[src/rtl/fetch_stage.sv]
// -----------------------------------------------------------------------------
// fetch_stage -- BlueberryV instruction fetch stage.
//
// Owns the PC. Issues at most one outstanding read to instruction memory over
// a request/grant/response handshake. Delivers instructions to decode through
// the DE_* output register. A one-entry buffer holds a response that arrives
// while decode is stalled, so no fetch is lost or duplicated. Execute-stage
// redirects flush the output, the buffer and any in-flight response.
//
// Optional feature macro: FETCH_MISALIGN_CHK_EN
//   defined   : a redirect to a target that is not word aligned sets the
//               sticky FE_MISALIGN flag and parks the block in HALT until RST.
//   undefined : no FE_MISALIGN port; redirect targets are forced to word
//               alignment.
//
// Ports:
//   CLK          clock, rising edge
//   RST          synchronous active-high reset
//   IM_REQ       instruction memory request valid
//   IM_ADDR      request address (the PC register)
//   IM_GNT       memory accepted the request this cycle
//   IM_RVALID    response valid
//   IM_RDATA     returned instruction word
//   DE_STALL     decode cannot accept; DE_* hold
//   BR_TAKEN     redirect request from execute
//   BR_TARGET    redirect address
//   DE_V         DE_IR/DE_PC hold a valid instruction
//   DE_IR        instruction to decode
//   DE_PC        address of DE_IR
//   FE_MISALIGN  sticky misaligned-redirect flag (macro builds only)
// -----------------------------------------------------------------------------
module fetch_stage #(
  parameter logic [15:0] RESET_PC = 16'h1000
) (
  input  logic        CLK,
  input  logic        RST,
  output logic        IM_REQ,
  output logic [15:0] IM_ADDR,
  input  logic        IM_GNT,
  input  logic        IM_RVALID,
  input  logic [31:0] IM_RDATA,
  input  logic        DE_STALL,
  input  logic        BR_TAKEN,
  input  logic [15:0] BR_TARGET,
  output logic        DE_V,
  output logic [31:0] DE_IR,
  output logic [15:0] DE_PC
`ifdef FETCH_MISALIGN_CHK_EN
  ,
  output logic        FE_MISALIGN
`endif
);

  localparam int unsigned AW = 16;
  localparam int unsigned DW = 32;
  localparam logic [DW-1:0] NOP = 32'h0000_0013;

  typedef enum logic [2:0] {
    S_REQ   = 3'd0,
    S_WAIT  = 3'd1,
    S_HOLD  = 3'd2,
    S_DRAIN = 3'd3
`ifdef FETCH_MISALIGN_CHK_EN
    ,
    S_HALT  = 3'd4
`endif
  } state_t;

  state_t          state;
  logic [AW-1:0]   pc;
  logic [AW-1:0]   req_pc;
  logic            buf_v;
  logic [DW-1:0]   buf_ir;
  logic [AW-1:0]   buf_pc;
  logic            de_v;
  logic [DW-1:0]   de_ir;
  logic [AW-1:0]   de_pc;
  state_t          br_state_c;
  logic            br_active_c;
  logic            br_misalign_c;
`ifdef FETCH_MISALIGN_CHK_EN
  logic            misalign;
`endif

  // Request is a decode of the state register, forced low during reset.
  assign IM_REQ  = (state == S_REQ) && !RST;
  assign IM_ADDR = pc;
  assign DE_V    = de_v;
  assign DE_IR   = de_ir;
  assign DE_PC   = de_pc;
`ifdef FETCH_MISALIGN_CHK_EN
  assign FE_MISALIGN = misalign;
`endif

  // Where a redirect lands, depending on whether a request is in flight.
  always_comb begin
    br_state_c = S_REQ;
    case (state)
      S_REQ:   br_state_c = IM_GNT    ? S_DRAIN : S_REQ;
      S_WAIT:  br_state_c = IM_RVALID ? S_REQ   : S_DRAIN;
      S_HOLD:  br_state_c = S_REQ;
      S_DRAIN: br_state_c = IM_RVALID ? S_REQ   : S_DRAIN;
      default: br_state_c = S_REQ;
    endcase
  end

  // A halted block ignores redirects; only reset brings it back.
`ifdef FETCH_MISALIGN_CHK_EN
  assign br_active_c   = BR_TAKEN && (state != S_HALT);
  assign br_misalign_c = (BR_TARGET[1:0] != 2'b00);
`else
  assign br_active_c   = BR_TAKEN;
  assign br_misalign_c = 1'b0;
`endif

  // Fetch control, PC, buffer and decode output register.
  always_ff @(posedge CLK) begin
    if (RST) begin
      state  <= S_REQ;
      pc     <= RESET_PC;
      req_pc <= '0;
      buf_v  <= 1'b0;
      buf_ir <= NOP;
      buf_pc <= '0;
      de_v   <= 1'b0;
      de_ir  <= NOP;
      de_pc  <= '0;
`ifdef FETCH_MISALIGN_CHK_EN
      misalign <= 1'b0;
`endif
    end else if (br_active_c) begin
      // Redirect flushes everything younger than execute, stall or not.
      de_v  <= 1'b0;
      buf_v <= 1'b0;
`ifdef FETCH_MISALIGN_CHK_EN
      pc <= BR_TARGET;
      if (br_misalign_c) begin
        misalign <= 1'b1;
        state    <= S_HALT;
      end else begin
        state <= br_state_c;
      end
`else
      pc    <= BR_TARGET & ~AW'(3);
      state <= br_state_c;
`endif
    end else begin
      case (state)
        S_REQ: begin
          if (!DE_STALL) de_v <= 1'b0;
          if (IM_GNT) begin
            req_pc <= pc;
            pc     <= pc + AW'(4);
            state  <= S_WAIT;
          end
        end

        S_WAIT: begin
          if (IM_RVALID) begin
            if (!DE_STALL) begin
              de_v  <= 1'b1;
              de_ir <= IM_RDATA;
              de_pc <= req_pc;
              state <= S_REQ;
            end else begin
              buf_v  <= 1'b1;
              buf_ir <= IM_RDATA;
              buf_pc <= req_pc;
              state  <= S_HOLD;
            end
          end else if (!DE_STALL) begin
            de_v <= 1'b0;
          end
        end

        // Buffered instruction waits here; no new request until it leaves.
        S_HOLD: begin
          if (!DE_STALL) begin
            de_v  <= buf_v;
            de_ir <= buf_ir;
            de_pc <= buf_pc;
            buf_v <= 1'b0;
            state <= S_REQ;
          end
        end

        // The in-flight response belongs to a flushed path: swallow it.
        S_DRAIN: begin
          if (!DE_STALL) de_v <= 1'b0;
          if (IM_RVALID) state <= S_REQ;
        end

`ifdef FETCH_MISALIGN_CHK_EN
        S_HALT: begin
          de_v <= 1'b0;
        end
`endif

        default: state <= S_REQ;
      endcase
    end
  end

  // Only consulted in macro builds; keeps the default build free of dangling logic.
  logic unused_c;
  assign unused_c = br_misalign_c;

endmodule

[config.mk]
export PLATFORM = asap7
export DESIGN_NAME = fetch_stage
export DESIGN_NICKNAME = d
export VERILOG_FILES = /design/src/rtl/fetch_stage.sv
export SDC_FILE = /design/constraint.sdc
export NUM_CORES = 1
export LEC_CHECK = 0
export BUFFER_PORTS_ARGS = -buffer_cell BUFx2_ASAP7_75t_R
export CAP_MARGIN = 20
export CORE_MARGIN = 1
export CORE_UTILIZATION = 40
export CORNER = BC
export CTS_CLUSTER_SIZE = 40
export DETAILED_ROUTE_END_ITERATION = 12
export PLACE_DENSITY = 0.69
export SLEW_MARGIN = 20
export SYNTH_ARGS = -nofsm -noshare
export SYNTH_HDL_FRONTEND = slang
export SYNTH_SLANG_ARGS = --single-unit
[constraint.sdc]
# times in ps, capacitances in fF
create_clock -name CLK -period 240 [get_ports CLK]
set_input_delay 24 -clock CLK [delete_from_list [all_inputs] [get_ports CLK]]
set_output_delay 24 -clock CLK [all_outputs]
set_load 3 [all_outputs]
==> load_flow_metrics.sql, run 1 <==
INSERT INTO impl_metrics (metric_group, metric, value, unit) VALUES
('global_routing', 'grt_max_degree', '58', ''),
('placement', 'post-place-ws', '26.5', 'ps'),
('timing', 'postLayoutSetupSlackWorst', '24.8', 'ps'),
('power_and_ir_drop', 'power_density', '19700', 'mW/mm2'),
('detailed_routing', 'post_drt_via_cell_ratio', '7.10', ''),
('global_routing', 'first_global_vias', '6507', ''),
('cells_and_area', 'num-nets-final', '929', ''),
('floorplan', 'fp.dieW', '17.1', 'um'),
('floorplan', 'initial_core_utilization', '41.0', '%'),
('yosys', 'yosysSeqAreaShare', '39.4', '%'),
('placement', 'numPortBuffers', '113', ''),
('setup_path', 'cpLargestDelayFamily', 'buffers and inverters', ''),
('clock_tree', 'cts_made_buffers', '17', ''),
('power_and_ir_drop', 'finalPower', '2160', 'uW'),
('cells_and_area', 'flow.area_growth_from_synthesis', '19.6', '%'),
('setup_path', 'crit_slowest_cell', 'DFFHQNx1', ''),
('timing', 'setup_tns', '0', 'ps'),
('setup_path', 'required', '216', 'ps'),
('cells_and_area', 'drive_above_1_share', '45.2', '%'),
('yosys', 'post_synthesis_xor_xnor_area_fraction', '0.700', '%'),
('yosys', 'synth.ff_latch_count', '124', ''),
('timing', 'finClkSkew', '3.94', 'ps'),
('detailed_routing', 'drt.antenna.violating_nets', '0', ''),
('timing', 'achievable-frequency', '4.65', 'GHz'),
('yosys', 'most_frequently_used_flop_master_after_synthesis', 'DFFHQNx1', ''),
('floorplan', 'floorplan.die_area', '294', 'um2'),
('yosys', 'synthesis.area_per_instance', '0.125', 'um2'),
('setup_path', 'crit_arrival', '191', 'ps'),
('timing', 'tightest_slew', '89.1', 'ps'),
('yosys', 'synth-simple-area-share', '14.9', '%'),
('worst_hold_path', 'timing.hold.worst.class', 'input port to register', ''),
('yosys', 'synth-compound-area-share', '32.2', '%'),
('yosys', 'synth_adder_area_share', '0', '%'),
('detailed_routing', 'totalWireLength', '2000', 'um'),
('detailed_routing', 'detail_route.iter0.violations', '222', ''),
('clock_tree', 'clock_sink_count', '124', ''),
('floorplan', 'core_area', '224', 'um2'),
('yosys', 'synth.yosys.warnings', '1', ''),
('timing', 'slew_headroom', '72.1', '%'),
('global_routing', 'grt_use_total', '8.27', '%'),
('yosys', 'summed_instance_area_of_the_synthesized_netlist', '91.7', 'um2'),
('setup_path', 'critical_path_class', 'register to output port', ''),
('power_and_ir_drop', 'leakage', '0.0704', 'uW'),
('setup_path', 'critical_path_buf_inv_count', '2', ''),
('clock_tree', 'cts_buffer_depth', '2', ''),
('detailed_routing', 'm3WireLength', '924', 'um'),
('power_and_ir_drop', 'peakVddDrop', '5120', 'uV'),
('yosys', 'synth_async_sr_flop_share', '0', '%'),
('clock_tree', 'clkLatencyLatePin', '62', 'ps'),
('clock_tree', 'post_cts.resized_instances', '0', ''),
('detailed_routing', 'route.vias.total', '7089', ''),
('setup_path', 'reg2reg_slack', '28', 'ps'),
('detailed_routing', 'm4_length', '187', 'um'),
('clock_tree', 'clk_transition_reported_paths', '12', 'ps'),
('detailed_routing', 'drt_drc_violations_left', '0', ''),
('global_routing', 'wire_length_of_the_first_global_routing_pass', '3210', 'um'),
('setup_path', 'cp-end-kind', 'output port', ''),
('clock_tree', 'tritoncts_clock_tree', 'done', ''),
('yosys', 'synthCells', '731', ''),
('floorplan', 'core.rowCount', '55', ''),
('timing', 'slew_viol_final', '0', ''),
('run_status', 'status', 'complete, no violations', ''),
('floorplan', 'pin_count', '120', ''),
('detailed_routing', 'detail_route.wl_per_cell', '2.01', 'um'),
('timing', 'finalSetupViolations', '0', ''),
('timing', 'min_period', '215', 'ps'),
('clock_tree', 'cts-htree-levels', '4', ''),
('timing', 'share_of_the_cycle_needed_by_the_critical_path_after_routing', '89.6', '%'),
('setup_path', 'worst_setup_path_start_kind', 'register', ''),
('run', 'cap_violations', '0', ''),
('setup_path', 'worst-path-max-fanout', '57', '');
worst reg2reg max path, stage by stage, from the launching register on:
cell and delay [ps]:
DFFHQNx1 44, BUFx6f 36, NAND3x1 35, BUFx3 31
OR3x1 28, NOR2x1 10, OA31x2 20
what timing repair did:
action,CTS,global route
setup buffers,0,0
hold buffers,56,7
endpoints found under the hold margin,50,7
cells by family after synthesis:
| kind of cell | Yosys count |
|---|---|
| AO/OA/AOI/OAI | 248 |
| buffers and inverters | 203 |
| AND/OR/NAND/NOR | 151 |
| flip-flops | 124 |
| XOR/XNOR | 4 |
| other | 1 |
layout by cell type (no fill, tap or decap), types with 3 or more instances in the layout:
cell      instances
OA21x2            9
INVx5             5
INVx6             4
INVx3             3
NAND2x1          25
AND2x2            4
OR4x1             3
BUFx3            16
AO22x1            5
AOI221x1          3
OR3x1            61
OR5x1             4
XNOR2x2           4
AOI211x1          3
BUFx10           16
AO21x1           55
BUFx2           177
AO221x1          43
OAI21x1           6
NOR2x1            5
AO32x1            7
DFFHQNx1        124
INVx1           123
BUFx6f            8
OA211x2         109
AND3x1           10
AO211x2           3
OR2x2            34
TIELOx1           4
where the power goes:
part	switching, uW	internal [uW]	total (uW)
Clock	385	495	880
Combinational	222	197	419
Sequential	19.7	842	862
through the flow:
step	hold slack (ps)	instance area, um2	utilization, %	std cells
final	2.52	110	49.0	998
after global routing	0.299	110	49.0	998
after floorplan	27.1	91.8	-	734
after CTS	0.0458	109	48.8	991
after detailed placement	40.0	99.7	44.5	903
after global placement	39.9	99.7	44.5	903
flip-flops by register name, indices dropped and copies added (netlist names):
| register | count |
|---|---|
| DE_PC | 14 |
| DE_V | 1 |
| DE_IR | 32 |
| IM_ADDR | 14 |
| buf_pc | 14 |
| req_pc | 14 |
| state | 2 |
| buf_v | 1 |
| buf_ir | 32 |
synth_stat cells (2+ instances only):
cell | count | area share [%]
AND2x2 | 4 | 0.38
AND3x1 | 10 | 0.95
AO211x2 | 3 | 0.76
AO21x1 | 55 | 5.2
AO221x1 | 43 | 6.8
AO22x1 | 5 | 0.72
AO32x1 | 7 | 0.89
AOI211x1 | 3 | 0.57
AOI21x1 | 2 | 0.25
AOI221x1 | 3 | 0.67
BUFx2 | 69 | 5.5
BUFx3 | 3 | 0.29
BUFx6f | 6 | 0.95
DFFHQNx1 | 124 | 39
INVx1 | 124 | 5.9
NAND2x1 | 25 | 2.4
NOR2x1 | 5 | 0.48
NOR3x1 | 2 | 0.35
OA211x2 | 109 | 14
OA21x2 | 9 | 1.0
OA31x2 | 2 | 0.48
OAI21x1 | 6 | 0.76
OR2x2 | 34 | 3.2
OR3x1 | 61 | 5.8
OR4x1 | 3 | 0.33
OR5x1 | 5 | 0.64
XNOR2x2 | 4 | 0.70
worst paths after layout:
| path | from | to | cells after the start |
|---|---|---|---|
| setup / recovery | state[1] | IM_REQ | 3 |
| hold / removal | BR_TARGET[15] | IM_ADDR[15] | 4 |
| setup reg to reg | state[1] | IM_ADDR[13] | 6 |
| hold reg to reg | req_pc[8] | req_pc[8] | 1 |
final cells by class:
type | count | area [um2]
sequential | 124 | 36.2
inverter | 125 | 5.50
clock buffer | 19 | 3.88
multi-input combinational | 403 | 43.8
clock inverter | 13 | 1.52
fill | 1154 | 114
timing repair buffer | 200 | 15.4
tie | 4 | 0.175
tap | 110 | 3.21
per-layer routing:
layer	GRT usage (%)	vias up	part of all wire, %
M1	-	2857	-
M2	20.2	3732	42
M3	15.4	429	46
M4	2.43	71	9.3
M5	2.47	0	2.9
M6	0	0	0
M7	0	-	0
No activity file was read; power rests on OpenSTA's default activity.
==> inputs of run 2 (changes only) <==
CORE_ASPECT_RATIO = 1.4   (was default)
HOLD_SLACK_MARGIN = 5.0   (was default)
==> run 2 against run 1 <==
Routed wire length up 3.8%. Worst hold slack better by 4.9 ps. Design area is 2.6% higher. Cell count increased by 4.1%. Sequential cell count did not move. Global-route usage up 0.41 points. Critical path type unchanged. Largest cell class unchanged. Highest routed layer unchanged.
==> load_flow_metrics.sql, run 2 (synthesis results as in run 1) <==
INSERT INTO impl_metrics (metric_group, metric, value, unit) VALUES
('clock_tree', 'clock_sink_count', '124', ''),
('timing', 'hold_ws', '7.41', 'ps'),
('power_and_ir_drop', 'peakVddDrop', '5140', 'uV'),
('cells_and_area', 'num-nets-final', '948', ''),
('cells_and_area', 'antenna_cells_inserted', '0', ''),
('worst_hold_path', 'hold_start', 'DE_STALL', ''),
('setup_path', 'reg2reg_slack', '25', 'ps'),
('detailed_routing', 'detail_route.iter0.violations', '240', ''),
('timing', 'finalSetupViolations', '0', ''),
('setup_path', 'worst_setup_path_start_kind', 'register', ''),
('timing', 'min_period', '216', 'ps'),
('detailed_routing', 'routedLengthm2', '735', 'um'),
('detailed_routing', 'route.vias.total', '7388', ''),
('global_routing', 'first_global_vias', '6717', ''),
('timing', 'grt_setup_unrepaired', 'false', ''),
('run', 'cap_violations', '0', ''),
('cells_and_area', 'layout.cells.most_common', 'BUFx2', ''),
('detailed_routing', 'totalWireLength', '2080', 'um'),
('placement', 'gp_congestion', '0.539', ''),
('clock_tree', 'clk_transition_reported_paths', '12', 'ps'),
('timing', 'setup_tns', '0', 'ps'),
('worst_hold_path', 'min_delay_endpoint', 'buf_v', ''),
('global_routing', 'grt_overflow_total', '0', ''),
('setup_path', 'required', '216', 'ps'),
('clock_tree', 'cts_made_buffers', '17', ''),
('detailed_routing', 'detail_route.wl_per_cell', '2.00', 'um'),
('cells_and_area', 'flow.area_growth_from_synthesis', '22.7', '%'),
('timing', 'slew_headroom', '74.2', '%'),
('detailed_routing', 'm4_length', '211', 'um'),
('run_status', 'status', 'complete, no violations', ''),
('floorplan', 'core_area', '227', 'um2'),
('setup_path', 'r2r_cells', '4', ''),
('floorplan', 'chipHeight', '19.9', 'um'),
('placement', 'place_hpwl', '1320', 'um'),
('power_and_ir_drop', 'leakage', '0.0722', 'uW'),
('cells_and_area', 'drive_above_1_share', '46.3', '%'),
('setup_path', 'critical_path_class', 'register to output port', ''),
('clock_tree', 'tritoncts_clock_tree', 'done', ''),
('clock_tree', 'cts_root_buffer', 'BUFx4', ''),
('worst_hold_path', 'timing.hold.worst.class', 'input port to register', ''),
('detailed_routing', 'routed.top_layer', 'M5', ''),
('global_routing', 'grt_max_degree', '58', ''),
('placement', 'numPortBuffers', '113', ''),
('floorplan', 'core.rowCount', '66', ''),
('timing', 'share_of_the_cycle_needed_by_the_critical_path_after_routing', '89.9', '%'),
('timing', 'achievable-frequency', '4.64', 'GHz'),
('setup_path', 'regToRegEndpoint', 'DE_IR[25]', ''),
('floorplan', 'initial_core_utilization', '40.4', '%'),
('global_routing', 'wire_length_of_the_first_global_routing_pass', '3260', 'um'),
('detailed_routing', 'first_pass_iters', '5', ''),
('power_and_ir_drop', 'power_density', '20600', 'mW/mm2'),
('clock_tree', 'cts-htree-levels', '4', ''),
('placement', 'placed_cell_area', '100', 'um2'),
('floorplan', 'floorplan.die_area', '295', 'um2'),
('setup_path', 'crit_arrival', '192', 'ps'),
('detailed_routing', 'post_drt_via_cell_ratio', '7.11', ''),
('detailed_routing', 'm3WireLength', '1050', 'um'),
('setup_path', 'cp-end-kind', 'output port', ''),
('cells_and_area', 'leading_cell_types_in_the_layout_fill_and_taps_excluded', '195 x BUFx2, 124 x DFFHQNx1, 123 x INVx1, 109 x OA211x2, 61 x OR3x1', ''),
('detailed_routing', 'drt.antenna.violating_nets', '0', ''),
('timing', 'slew_viol_final', '0', ''),
('clock_tree', 'cts_buffer_depth', '2', ''),
('setup_path', 'crit-reg2reg-launch', 'state[0]', ''),
('timing', 'finClkSkew', '6.58', 'ps'),
('floorplan', 'pin_count', '120', ''),
('timing', 'hold_viol_final', '0', ''),
('setup_path', 'worst-path-max-fanout', '57', ''),
('clock_tree', 'clkLatencyLatePin', '65', 'ps'),
('cells_and_area', 'finalInstanceArea', '112', 'um2'),
('detailed_routing', 'drt_drc_violations_left', '0', ''),
('floorplan', 'fp.dieW', '14.8', 'um'),
('worst_hold_path', 'worst_hold_path.num_cells', '5', ''),
('timing', 'tightest_slew', '82.6', 'ps'),
('global_routing', 'grt_use_total', '8.68', '%');
[run 2: worst max-delay path: stages (launching register included)]
cell and delay, ps:
DFFHQNx1 44, BUFx6f 36, AND3x1 27, BUFx2 18
[run 2: repair_timing]
| item | 4_1_cts | 5_1_grt |
|---|---|---|
| gates resized for setup | 0 | 0 |
| setup buffers | 0 | 0 |
| hold buffers | 81 | 1 |
| endpoints found under the hold margin | 54 | 1 |
[run 2: where the power goes]
group / internal (uW) / switching [uW] / total [uW] / leakage, uW
clock: 658 / 367 / 1020 / 0.00576
combinational: 201 / 224 / 426 / 0.0464
sequential: 842 / 20.9 / 863 / 0.0201
[run 2: routing by layer]
layer  GRT usage, %  vias up
M2             17.9     3955
M5             2.70        0
M7                0        -
M4             3.06       79
M6                0        0
M1                -     2895
M3             18.4      459
[run 2: worst max path at each step]
stage	start	cells after the start	endpoint	slack [ps]
after floorplan	state[1]	7	DE_IR[10]	44
after CTS	state[1]	3	IM_REQ	26
final	state[1]	3	IM_REQ	24
after detailed placement	state[0]	4	DE_PC[12]	26
after global routing	state[1]	3	IM_REQ	18
after global placement	state[0]	4	DE_PC[12]	28
[run 2: through the flow]
step                setup WS (ps)  cells  utilization (%)  total power [uW]
floorplan                    44.1    734                -              1210
global placement             27.8    925             44.1              1280
detailed placement           26.1    925             44.1              1280
CTS                          25.5   1038             49.5              2320
global route                 18.0   1039             49.5              2360
finish                       24.3   1039             49.5              2310
[run 2: final cells by class]
class | count | area (um2)
Clock buffer | 24 | 5.38
Clock inverter | 8 | 0.933
Fill cell | 1171 | 115
Inverter | 125 | 5.50
Multi-Input combinational cell | 403 | 43.8
Sequential cell | 124 | 36.2
Tap cell | 132 | 3.85
Tie cell | 4 | 0.175
Timing Repair Buffer | 219 | 16.7
==> inputs of run 3 (changes only) <==
CORE_UTILIZATION = 57   (was 40)
PLACE_DENSITY = 0.89   (was 0.69)
==> run 3 against run 2 <==
Via count increased by 2.5%. Non-clock buffer count down 10. Die area decreased by 27%. Critical path depth is the same. Register-to-register slack worse by 2 ps. Core utilization is 21 points higher. Fmax down 0.80%. Highest routed layer unchanged. Setup slack worse by 1.7 ps. Clock skew fell by 2.2 ps. Worst hold slack worse by 0.88 ps. Cell count shrank 3.2%.
==> load_flow_metrics.sql, run 3 (synthesis results as in run 1) <==
INSERT INTO impl_metrics (metric_group, metric, value, unit) VALUES
('setup_path', 'timing.critical_path.slowest_cell_delay', '44', 'ps'),
('cells_and_area', 'seqCellArea', '36.2', 'um2'),
('cells_and_area', 'drive_above_1_share', '45.5', '%'),
('global_routing', 'grt_use_total', '11.5', '%'),
('clock_tree', 'cts_made_buffers', '17', ''),
('cells_and_area', 'multiInputGateArea', '43.8', 'um2'),
('run', 'cap_violations', '0', ''),
('cells_and_area', 'num-nets-final', '938', ''),
('clock_tree', 'cts_buffer_depth', '2', ''),
('power_and_ir_drop', 'peakVddDrop', '10800', 'uV'),
('floorplan', 'fp.dieW', '12.7', 'um'),
('clock_tree', 'clock_sink_count', '124', ''),
('cells_and_area', 'leading_cell_types_in_the_layout_fill_and_taps_excluded', '186 x BUFx2, 124 x DFFHQNx1, 123 x INVx1, 109 x OA211x2, 61 x OR3x1', ''),
('clock_tree', 'cts-htree-levels', '4', ''),
('cells_and_area', 'antenna_cells_inserted', '0', ''),
('detailed_routing', 'detail_route.iter0.violations', '304', ''),
('power_and_ir_drop', 'power_density', '21400', 'mW/mm2'),
('detailed_routing', 'detail_route.wl_per_cell', '2.05', 'um'),
('timing', 'share_of_the_cycle_needed_by_the_critical_path_after_routing', '90.6', '%'),
('global_routing', 'grt_max_degree', '58', ''),
('cells_and_area', 'layout.cells.most_common', 'BUFx2', ''),
('placement', 'place_hpwl', '1310', 'um'),
('floorplan', 'core_area', '158', 'um2'),
('power_and_ir_drop', 'leakage', '0.0722', 'uW'),
('setup_path', 'worst_setup_path_start_kind', 'register', ''),
('timing', 'min_period', '217', 'ps'),
('setup_path', 'cp-end-kind', 'output port', ''),
('clock_tree', 'tritoncts_clock_tree', 'done', ''),
('clock_tree', 'clkLatencyLatePin', '63', 'ps'),
('timing', 'tightest_slew', '94.1', 'ps'),
('setup_path', 'worst-path-max-fanout', '57', ''),
('clock_tree', 'postCtsHoldBufs', '73', ''),
('setup_path', 'cell_chain_critical_path', 'BUFx6f -> AND3x1 -> BUFx2', ''),
('setup_path', 'required', '216', 'ps'),
('clock_tree', 'cts_root_buffer', 'BUFx4', ''),
('timing', 'achievable-frequency', '4.60', 'GHz'),
('floorplan', 'floorplan.die_area', '216', 'um2'),
('floorplan', 'core.rowCount', '55', ''),
('timing', 'slew_viol_final', '0', ''),
('detailed_routing', 'post_drt_via_cell_ratio', '7.52', ''),
('setup_path', 'cpLargestDelayFamily', 'buffers and inverters', ''),
('floorplan', 'chipHeight', '17.0', 'um'),
('detailed_routing', 'drt_drc_violations_left', '0', ''),
('clock_tree', 'clk_transition_reported_paths', '11', 'ps'),
('detailed_routing', 'totalWireLength', '2060', 'um'),
('run_status', 'status', 'complete, no violations', ''),
('detailed_routing', 'drt.antenna.violating_nets', '0', ''),
('cells_and_area', 'flow.area_growth_from_synthesis', '21.6', '%'),
('timing', 'finalSetupViolations', '0', ''),
('timing', 'setup_tns', '0', 'ps'),
('setup_path', 'crit_arrival', '193', 'ps'),
('detailed_routing', 'route.vias.total', '7570', ''),
('timing', 'grt_setup_unrepaired', 'false', ''),
('setup_path', 'critical_path_class', 'register to output port', ''),
('clock_tree', 'cts.repair_timing.setup_buffer_count', '0', ''),
('cells_and_area', 'fillerInstances', '701', ''),
('setup_path', 'crit_slowest_cell', 'DFFHQNx1', ''),
('global_routing', 'wire_length_of_the_first_global_routing_pass', '3300', 'um'),
('timing', 'slew_headroom', '70.6', '%'),
('global_routing', 'grt_overflow_total', '0', ''),
('detailed_routing', 'first_pass_iters', '4', ''),
('placement', 'numPortBuffers', '113', ''),
('floorplan', 'initial_core_utilization', '58.0', '%'),
('cells_and_area', 'layout.core_utilization', '70.6', '%'),
('timing', 'finClkSkew', '4.35', 'ps'),
('worst_hold_path', 'timing.hold.worst.class', 'input port to register', ''),
('global_routing', 'first_global_vias', '6908', ''),
('setup_path', 'critical_path_buf_inv_count', '2', ''),
('floorplan', 'pin_count', '120', ''),
('placement', 'gp_congestion', '0.532', ''),
('clock_tree', 'post_cts.resized_instances', '0', ''),
('timing', 'hold_viol_final', '0', ''),
('power_and_ir_drop', 'finalPower', '2380', 'uW');
## run 3: cell types whose count changed in the layout (fill, tap and decap cells not counted)
cell          previous run  this run
OR5x1                    4         5
OR5x2                    1         0
BUFx6f                   6         8
BUFx2                  195       186
INVx5                    2         0
BUFx3                   18        15
CKINVDCx5p33             1         0
INVx3                    4         2
BUFx12                   2         6
## run 3: cell type report
class | instances | area share, %
well taps | 110 | 2.88
multi-input cells | 403 | 39.3
clock buffers | 28 | 5.66
inverters | 125 | 4.93
flip-flops and latches | 124 | 32.4
tie cells | 4 | 0.157
repair buffers | 209 | 14.4
clock inverters | 3 | 0.235
## run 3: path summary, 6_finish.rpt
path	from	end	slack (ps)	cells after the start
worst max-delay path	state[1]	IM_REQ	23	3
worst min-delay path	IM_RDATA[0]	buf_ir[0]	7	4
worst max register to register	state[0]	buf_ir[29]	23	5
worst min register to register	req_pc[8]	req_pc[8]	46	1
## run 3: worst min-delay path: stages
cell    delay [ps]
BUFx2           10
BUFx2           14
OR2x2           16
AO21x1          14
## run 3: power by group
part | internal, uW | switching [uW] | total [uW]
combinational | 198 | 226 | 425
clock | 754 | 339 | 1090
sequential | 843 | 20.5 | 864
## run 3: stage by stage
stage / hold slack (ps) / cells / cell area [um2] / setup slack, ps
6_report: 6.53 / 1006 / 111 / 22.6
5_1_grt: 5.02 / 1006 / 111 / 19.5
4_1_cts: 5.58 / 1006 / 111 / 26.5
3_5_place_dp: 41.8 / 902 / 99.6 / 26.5
3_3_place_gp: 40.4 / 902 / 99.6 / 31.7
2_1_floorplan: 27.1 / 734 / 91.8 / 44.1
## run 3: routing by layer
metal	routed length (um)	vias up	track usage, %
M7	0	-	0
M6	0	0	0
M5	93	0	4.26
M4	260	105	3.33
M3	1050	654	24.2
M2	650	3937	24.3
M1	-	2874	-
